--- config.mk ---
export PLATFORM = asap7
export DESIGN_NAME = resp_sig_compactor
export DESIGN_NICKNAME = d
export VERILOG_FILES = /design/src/rtl/resp_sig_compactor.sv
export SDC_FILE = /design/constraint.sdc
export NUM_CORES = 1
export LEC_CHECK = 0
export BUFFER_PORTS_ARGS = -buffer_cell BUFx2_ASAP7_75t_R
export CAP_MARGIN = 10
export CORE_ASPECT_RATIO = 0.75
export CORE_MARGIN = 1.2
export CORE_UTILIZATION = 30
export CORNER = BC
export DETAILED_ROUTE_END_ITERATION = 8
export PLACE_DENSITY = 0.55
export SLEW_MARGIN = 20
export SYNTH_ARGS = -nofsm -noshare
export SYNTH_HDL_FRONTEND = slang
export SYNTH_SLANG_ARGS = --single-unit
--- constraint.sdc ---
# times in ps, capacitances in fF
create_clock -name clk -period 340 [get_ports clk]
set_input_delay 0 -clock clk [delete_from_list [all_inputs] [get_ports clk]]
set_output_delay 0 -clock clk [all_outputs]
set_load 2 [all_outputs]
--- src/rtl/resp_sig_compactor.sv ---
// Response signature compactor: folds each valid response vector into a
// 32-bit MISR over a programmed window and hands back the result via valid/ready.
module resp_sig_compactor #(
    parameter int                DATA_W = 159,
    parameter int                SIG_W  = 32,
    parameter logic [SIG_W-1:0]  POLY   = 32'h04C11DB7,
    parameter logic [SIG_W-1:0]  SEED   = 32'hFFFFFFFF
) (
    input  logic              clk,
    input  logic              rst,
    input  logic              start,
    input  logic [31:0]       win_len,
    input  logic [SIG_W-1:0]  exp_sig,
    input  logic              in_valid,
    input  logic [DATA_W-1:0] in_data,
    output logic              busy,
    output logic              sig_valid,
    input  logic              rd_ready,
    output logic [SIG_W-1:0]  sig,
    output logic [31:0]       cycle_count,
    output logic              match
);

    localparam int NCH = (DATA_W + SIG_W - 1) / SIG_W;

    typedef enum logic [1:0] {
        IDLE,
        RUN,
        DONE
    } state_t;

    state_t             state_q, state_d;
    logic [SIG_W-1:0]   sig_q, sig_d;
    logic [31:0]        cnt_q, cnt_d;
    logic [31:0]        len_q, len_d;
    logic [SIG_W-1:0]   exp_q, exp_d;
    logic               match_q, match_d;

    logic [NCH*SIG_W-1:0] pad;
    logic [SIG_W-1:0]     fold;
    logic [SIG_W-1:0]     sig_step;
    logic [31:0]          cnt_inc;

    // Top chunk is zero-padded, so bits above DATA_W alias onto nothing
    always_comb begin
        pad = '0;
        pad[DATA_W-1:0] = in_data;
        fold = '0;
        for (int i = 0; i < NCH; i++) begin
            fold = fold ^ pad[i*SIG_W +: SIG_W];
        end
    end

    assign sig_step = {sig_q[SIG_W-2:0], 1'b0}
                    ^ (sig_q[SIG_W-1] ? POLY : '0)
                    ^ fold;
    assign cnt_inc  = cnt_q + 32'd1;

    always_comb begin
        state_d = state_q;
        sig_d   = sig_q;
        cnt_d   = cnt_q;
        len_d   = len_q;
        exp_d   = exp_q;
        match_d = match_q;
        unique case (state_q)
            IDLE, RUN: begin
                // A start in RUN restarts the window and drops this cycle's sample
                if (start) begin
                    state_d = RUN;
                    sig_d   = SEED;
                    cnt_d   = '0;
                    len_d   = (win_len == 32'd0) ? 32'd1 : win_len;
                    exp_d   = exp_sig;
                    match_d = 1'b0;
                end else if (state_q == RUN && in_valid) begin
                    sig_d = sig_step;
                    cnt_d = cnt_inc;
                    if (cnt_inc == len_q) begin
                        state_d = DONE;
                        match_d = (sig_step == exp_q);
                    end
                end
            end
            DONE: begin
                if (rd_ready) begin
                    state_d = IDLE;
                end
            end
            default: state_d = IDLE;
        endcase
    end

    always_ff @(posedge clk) begin
        if (rst) begin
            state_q <= IDLE;
            sig_q   <= '0;
            cnt_q   <= '0;
            len_q   <= 32'd1;
            exp_q   <= '0;
            match_q <= 1'b0;
        end else begin
            state_q <= state_d;
            sig_q   <= sig_d;
            cnt_q   <= cnt_d;
            len_q   <= len_d;
            exp_q   <= exp_d;
            match_q <= match_d;
        end
    end

    assign busy        = (state_q == RUN);
    assign sig_valid   = (state_q == DONE);
    assign sig         = sig_q;
    assign cycle_count = cnt_q;
    assign match       = match_q;

endmodule

### Yosys cells after proc, flatten, opt, wreduce, memory -nomap -nowiden

Cells that the tools add are included.

| operators by class | value |
|---|---|
| add/sub/neg operators | 1 |
| $mul | 0 |
| divide/modulo/power cells | 0 |
| order comparisons | 0 |
| equal/unequal tests | 7 |
| shifts and indexed selects | 0 |
| mux-type cells | 14 |
| bitwise gates (word level) | 6 |
| reduce and logical (&&, ||, !) cells | 10 |

Operator list:

| kind | number |
|---|---|
| 32-bit two-way mux | 5 |
| 32-bit bitwise XOR | 4 |
| 32-bit equality test | 2 |
| 32-bit by 1-bit adder with 32-bit output (second input constant) | 1 |
| 32-bit logical NOT | 1 |
| 32-bit by 27-bit bitwise XOR with 32-bit output | 1 |
| 32-bit by 31-bit bitwise XOR with 32-bit output | 1 |
| 27-bit two-way mux | 1 |
| 2-bit two-way mux | 4 |
| 3-bit inequality test (second input constant) | 2 |
| 3-bit AND reduction | 2 |
| 2-bit one-hot mux with 2 select lines | 1 |
| 2-bit AND reduction | 2 |
| 2-bit nonzero test | 2 |
| 1-bit two-way mux | 3 |
| 2-bit by 1-bit equality test with 1-bit output (second input constant) | 1 |
| 2-bit equality test (second input constant) | 1 |
| 2-bit logical NOT | 1 |
| 2-bit by 1-bit inequality test with 1-bit output (second input constant) | 1 |
| 2-bit OR reduction | 1 |
| 1-bit logical AND | 1 |

| word-level totals | value |
|---|---|
| register bits after elaboration | 131 |
| bits in latches | 0 |
| bits in writable memories | 0 |
| ROM bits | 0 |
| bits of input ports | 228 |
| output and inout port bits | 67 |
| memories kept | 0 |

### Depth between registers and ports, before layout

| depth | value |
|---|---|
| depth after elaboration | 9 |
| gate-level depth with buffers | 11 |
| gate-level depth less buffers | 8 |

### Worst setup path after synthesis

OpenSTA, ideal clock, no wires.

| timing | value |
|---|---|
| path kind | flip-flop to flip-flop |
| start | register cnt_q[2] (netlist: cycle_count[2]) |
| end | register match_q (netlist: match) |
| setup time | 7.1 ps |
| data arrival time | 301.1 ps |
| data required time | 332.9 ps |
| setup slack | 31.9 ps |
| cell stages (with the launch flop) | 11 |
| buffers on the path | 2 |
| path through | DFFHQNx1 -> BUFx6f -> OR5x2 -> OR3x1 -> BUFx6f -> OR4x2 -> OA21x2 -> OR5x1 -> OR5x1 -> OA211x2 -> AO21x2 |

| between the ends | value |
|---|---|
| word-level cells in the longest chain between the ends | 4 |

Ends and longest elaborated chain:

| item | RTL line | RTL |
|---|---|---|
| from (decl) | 34 | `logic [31:0] cnt_q, cnt_d;` |
| from (signal assigned) | 105 | `cnt_q <= cnt_d;` |
| 32-bit by 1-bit adder with 32-bit output | 57 | `assign cnt_inc = cnt_q + 32'd1;` |
| 32-bit equality test | 79 | `if (cnt_inc == len_q) begin` |
| 2-bit nonzero test (no source line) | -- |  |
| 3-bit AND reduction (no source line) | -- |  |
| to (signal assigned) | 108 | `match_q <= match_d;` |
| to (decl) | 37 | `logic match_q, match_d;` |

Every way passes these cells.
A chain may end at the register's enable or synchronous reset.

### Final worst setup path

| timing | value |
|---|---|
| start | register cnt_q[4] (netlist: cycle_count[4]) |
| end | register state_q[1] |

| between the ends | value |
|---|---|
| word-level cells in the longest chain between the ends | 4 |

Ends and longest elaborated chain:

| item | RTL line | RTL |
|---|---|---|
| 32-bit by 1-bit adder with 32-bit output | 57 |  |
| 32-bit equality test | 79 |  |
| 3-bit inequality test (no source line) | -- |  |
| 3-bit AND reduction (no source line) | -- |  |
| to (signal assigned) | 103 | `state_q <= state_d;` |
| to (decl) | 32 | `state_t state_q, state_d;` |

Every way passes these cells.

==> reports/metrics.cfg <==
[worst_setup_path]
cp-start-kind=flop
required_ps=390
cp_slowest_cell=OR5x2
critPathKind=flop to flop
endpoint_kind=flop
cp_max_fo=8
crit_family=simple AND/OR/NAND/NOR gates
crit_top_cell=OR5x1
cp.buffers_inverters=2
crit_path_cell_trace=OR5x2, BUFx3, NOR2x1, XNOR2x2, OR5x1, OR5x1, OR5x1, OR3x1, AOI21x1, BUFx2
slowest_delay_ps=52
cp.arrival_ps=381

[power]
vdd_ir_drop_max_v=0.004983
powerDensity_mw_per_mm2=12370
p_leak_nw=126.9

[global_routing]
grt_max_degree=109
grt_pass1_wl_um=5890
grt_pass1_vias=10960
track_usage=0.08472
overflow=0

[sta]
setup_viol=0
slew_headroom=0.3974
fin_crit_sh=0.9751
rsz0062_at_grt=no
fin_tns_setup_ps=0
maxSlewViolCount=0
tightestPinTransition_ps=192.8
clock.fmax_ghz=3.016
finalCriticalPeriod_ps=331.5
layout_setup_ws_ps=8.459
hold_viol_final=0
fin_skew_ps=6.140

[place]
hpwl_um=2991
dp_slack_ps=20.77
io_buffers=294
gp_congestion=0.5700

[synthesis]
yosysWarnings=1
ys_seq_area_frac=0.2829
synthCells=997
synth_xor_area_frac=0.2902
synth-main-ff-cell=DFFHQNx1
synth_comb_area_leader=XOR/XNOR gates
synthArstFlopShare=0
synth-seq-cells=131
synth_fa_ha_area_frac=0
synth_compound_area_frac=0.1772
synth.avg_cell_area_um2=0.1354
synthSimpleGateAreaFrac=0.1761
syn_area_um2=135.0
synth_fp_nets=1225
yosysUniqueCellTypes=43

[die]
rows=67
io-pin-count=295
core_area_um2=441.5
start_util=0.3058
die_w_um=26.90
die_area_um2=558.8
die-height_um=20.77

[routing]
vias_per_cell=6.823
routedWlPerCell_um=2.363
drt_wl_total_um=4019
drc=0
vias=11610
first_pass_iters=4
final_antenna_net_count=0
drt-initial-drc-count=179

[finish]
fin_nets=1782
diodes=0
n_fill_cell=2160
area_delta_synth_final_pct=37.57
post-route-util=0.4208
drive_gt1_frac=0.6496

[run_status]
status=completed

[clocking]
cts_buffers=17
cts_tree=built
postCtsSetupBuffers=0
cts.sinks=131
clkSlewWorstSetupHoldPaths_ps=11
root_buffer=BUFx8
max-clock-path-buffers=2
htreeDepth=4
clk_latency_ps=61

[hold_path]
hold_path_class=primary input to flop

[flow_run]
max_cap_violations=0

-- kinds of logic (layout without fill, tap and decap cells) --
logic type / count (synthesis) / count (layout)
AO/OA/AOI/OAI: 198 / 198
XOR/XNOR: 244 / 244
buffers and inverters: 173 / 743
flip-flops: 131 / 131
AND/OR/NAND/NOR: 251 / 251
-- worst register-to-register path, delay by kind of cell (launching register included) --
kind                   cells  stage delay [ps]
XOR/XNOR                   1               29
flip-flops                 1               38
AO/OA/AOI/OAI              1                9
buffers and inverters      2               43
AND/OR/NAND/NOR            6              203
-- report_power, final --
group	leakage [nW]	internal [mW]	total, mW	switching (mW)
logic	98.5	0.485	0.750	0.266
registers	21.0	0.619	0.653	0.0347
clock network	7.41	0.576	0.895	0.319
-- cells in the final DEF, fill, tap and decap left out, types with 3 or more instances in the layout --
cell type / n
OR2x2: 10
AO221x1: 30
OR3x2: 3
NAND2x1: 76
NOR3x1: 5
AO32x1: 10
XOR2x2: 32
AOI21x1: 17
OR4x1: 26
OA22x2: 4
OA21x2: 27
BUFx2: 572
OA31x2: 3
AO21x1: 23
NOR2x1: 28
INVx5: 4
OR4x2: 4
AND4x1: 7
BUFx12: 3
OAI21x1: 7
AND3x1: 12
OR3x1: 31
BUFx3: 21
BUFx16f: 16
INVx6: 3
OA211x2: 65
AOI22x1: 3
DFFHQNx1: 131
XNOR2x2: 208
AND5x1: 4
XNOR2x1: 4
AND2x2: 23
OR5x1: 14
OR3x4: 3
INVx1: 115
-- per-stage QoR --
| step | std cells | total power [mW] | instance area [um2] | hold WS [ps] |
|---|---|---|---|---|
| final | 1701 | 2.298 | 185.8 | 2.701 |
| after global routing | 1701 | 2.361 | 185.8 | 0.6537 |
| after CTS | 1701 | 2.313 | 185.8 | 0.3543 |
| after detailed placement | 1391 | 1.344 | 157.7 | 21.40 |
| after global placement | 1391 | 1.344 | 157.7 | 21.35 |
| after floorplan | 997 | 1.199 | 135.0 | 6.971 |
-- layer usage --
metal,wire [um],part of all wire,global-route usage,up-vias
M1,-,-,-,4487
M2,1720,0.43,0.2062,6141
M3,1638,0.41,0.1462,757
M4,368,0.092,0.02864,217
M5,291,0.072,0.03653,2
M6,0,0,0,2
M7,0,0,0,-
-- cells in the mapped netlist, types with 8 or more instances --
library cell / number / area share
OR5x1: 14 / 0.012
XOR2x2: 32 / 0.038
OR2x2: 10 / 0.0065
AO21x1: 23 / 0.015
DFFHQNx1: 131 / 0.28
OR4x1: 26 / 0.020
BUFx2: 44 / 0.024
AO221x1: 30 / 0.032
OA211x2: 65 / 0.056
AND2x2: 23 / 0.015
OR3x1: 32 / 0.021
AO32x1: 10 / 0.0086
OA21x2: 27 / 0.020
NAND2x1: 77 / 0.050
XNOR2x2: 208 / 0.25
INVx1: 116 / 0.038
NOR2x1: 28 / 0.018
AND3x1: 12 / 0.0078
BUFx6f: 8 / 0.0086
AOI21x1: 17 / 0.015
-- repair_timing --
item / 4_1_cts / 5_1_grt
endpoints found under the hold margin: 85 / 0
resized for setup: 0 / 1
endpoints found under the setup margin: 0 / 1
hold buffers: 278 / 0
-- sequential cells by signal (all words and copies together) (netlist names) --
register,cells
cycle_count,32
exp_q,32
len_q,32
sig,32
state_q,2
match,1
-- worst paths after layout --
| path | from | end | slack [ps] | cells past startpoint |
|---|---|---|---|---|
| setup / recovery | cycle_count[4] | state_q[1] | 8 | 10 |
| setup reg to reg | cycle_count[4] | state_q[1] | 8 | 10 |
| hold reg to reg | cycle_count[29] | cycle_count[29] | 52 | 1 |
| hold / removal | win_len[27] | len_q[27] | 3 | 5 |
-- cell type report --
cell class / count / area (um2) / area share
sequential: 131 / 38.20 / 0.2056
multi-input combinational: 693 / 86.97 / 0.4681
tap: 134 / 3.907 / 0.02103
inverter: 116 / 5.088 / 0.02739
clock buffer: 22 / 6.561 / 0.03532
clock inverter: 10 / 1.225 / 0.006592
timing repair buffer: 595 / 43.83 / 0.2359
Note: power is estimated with default switching activity, not from simulation.
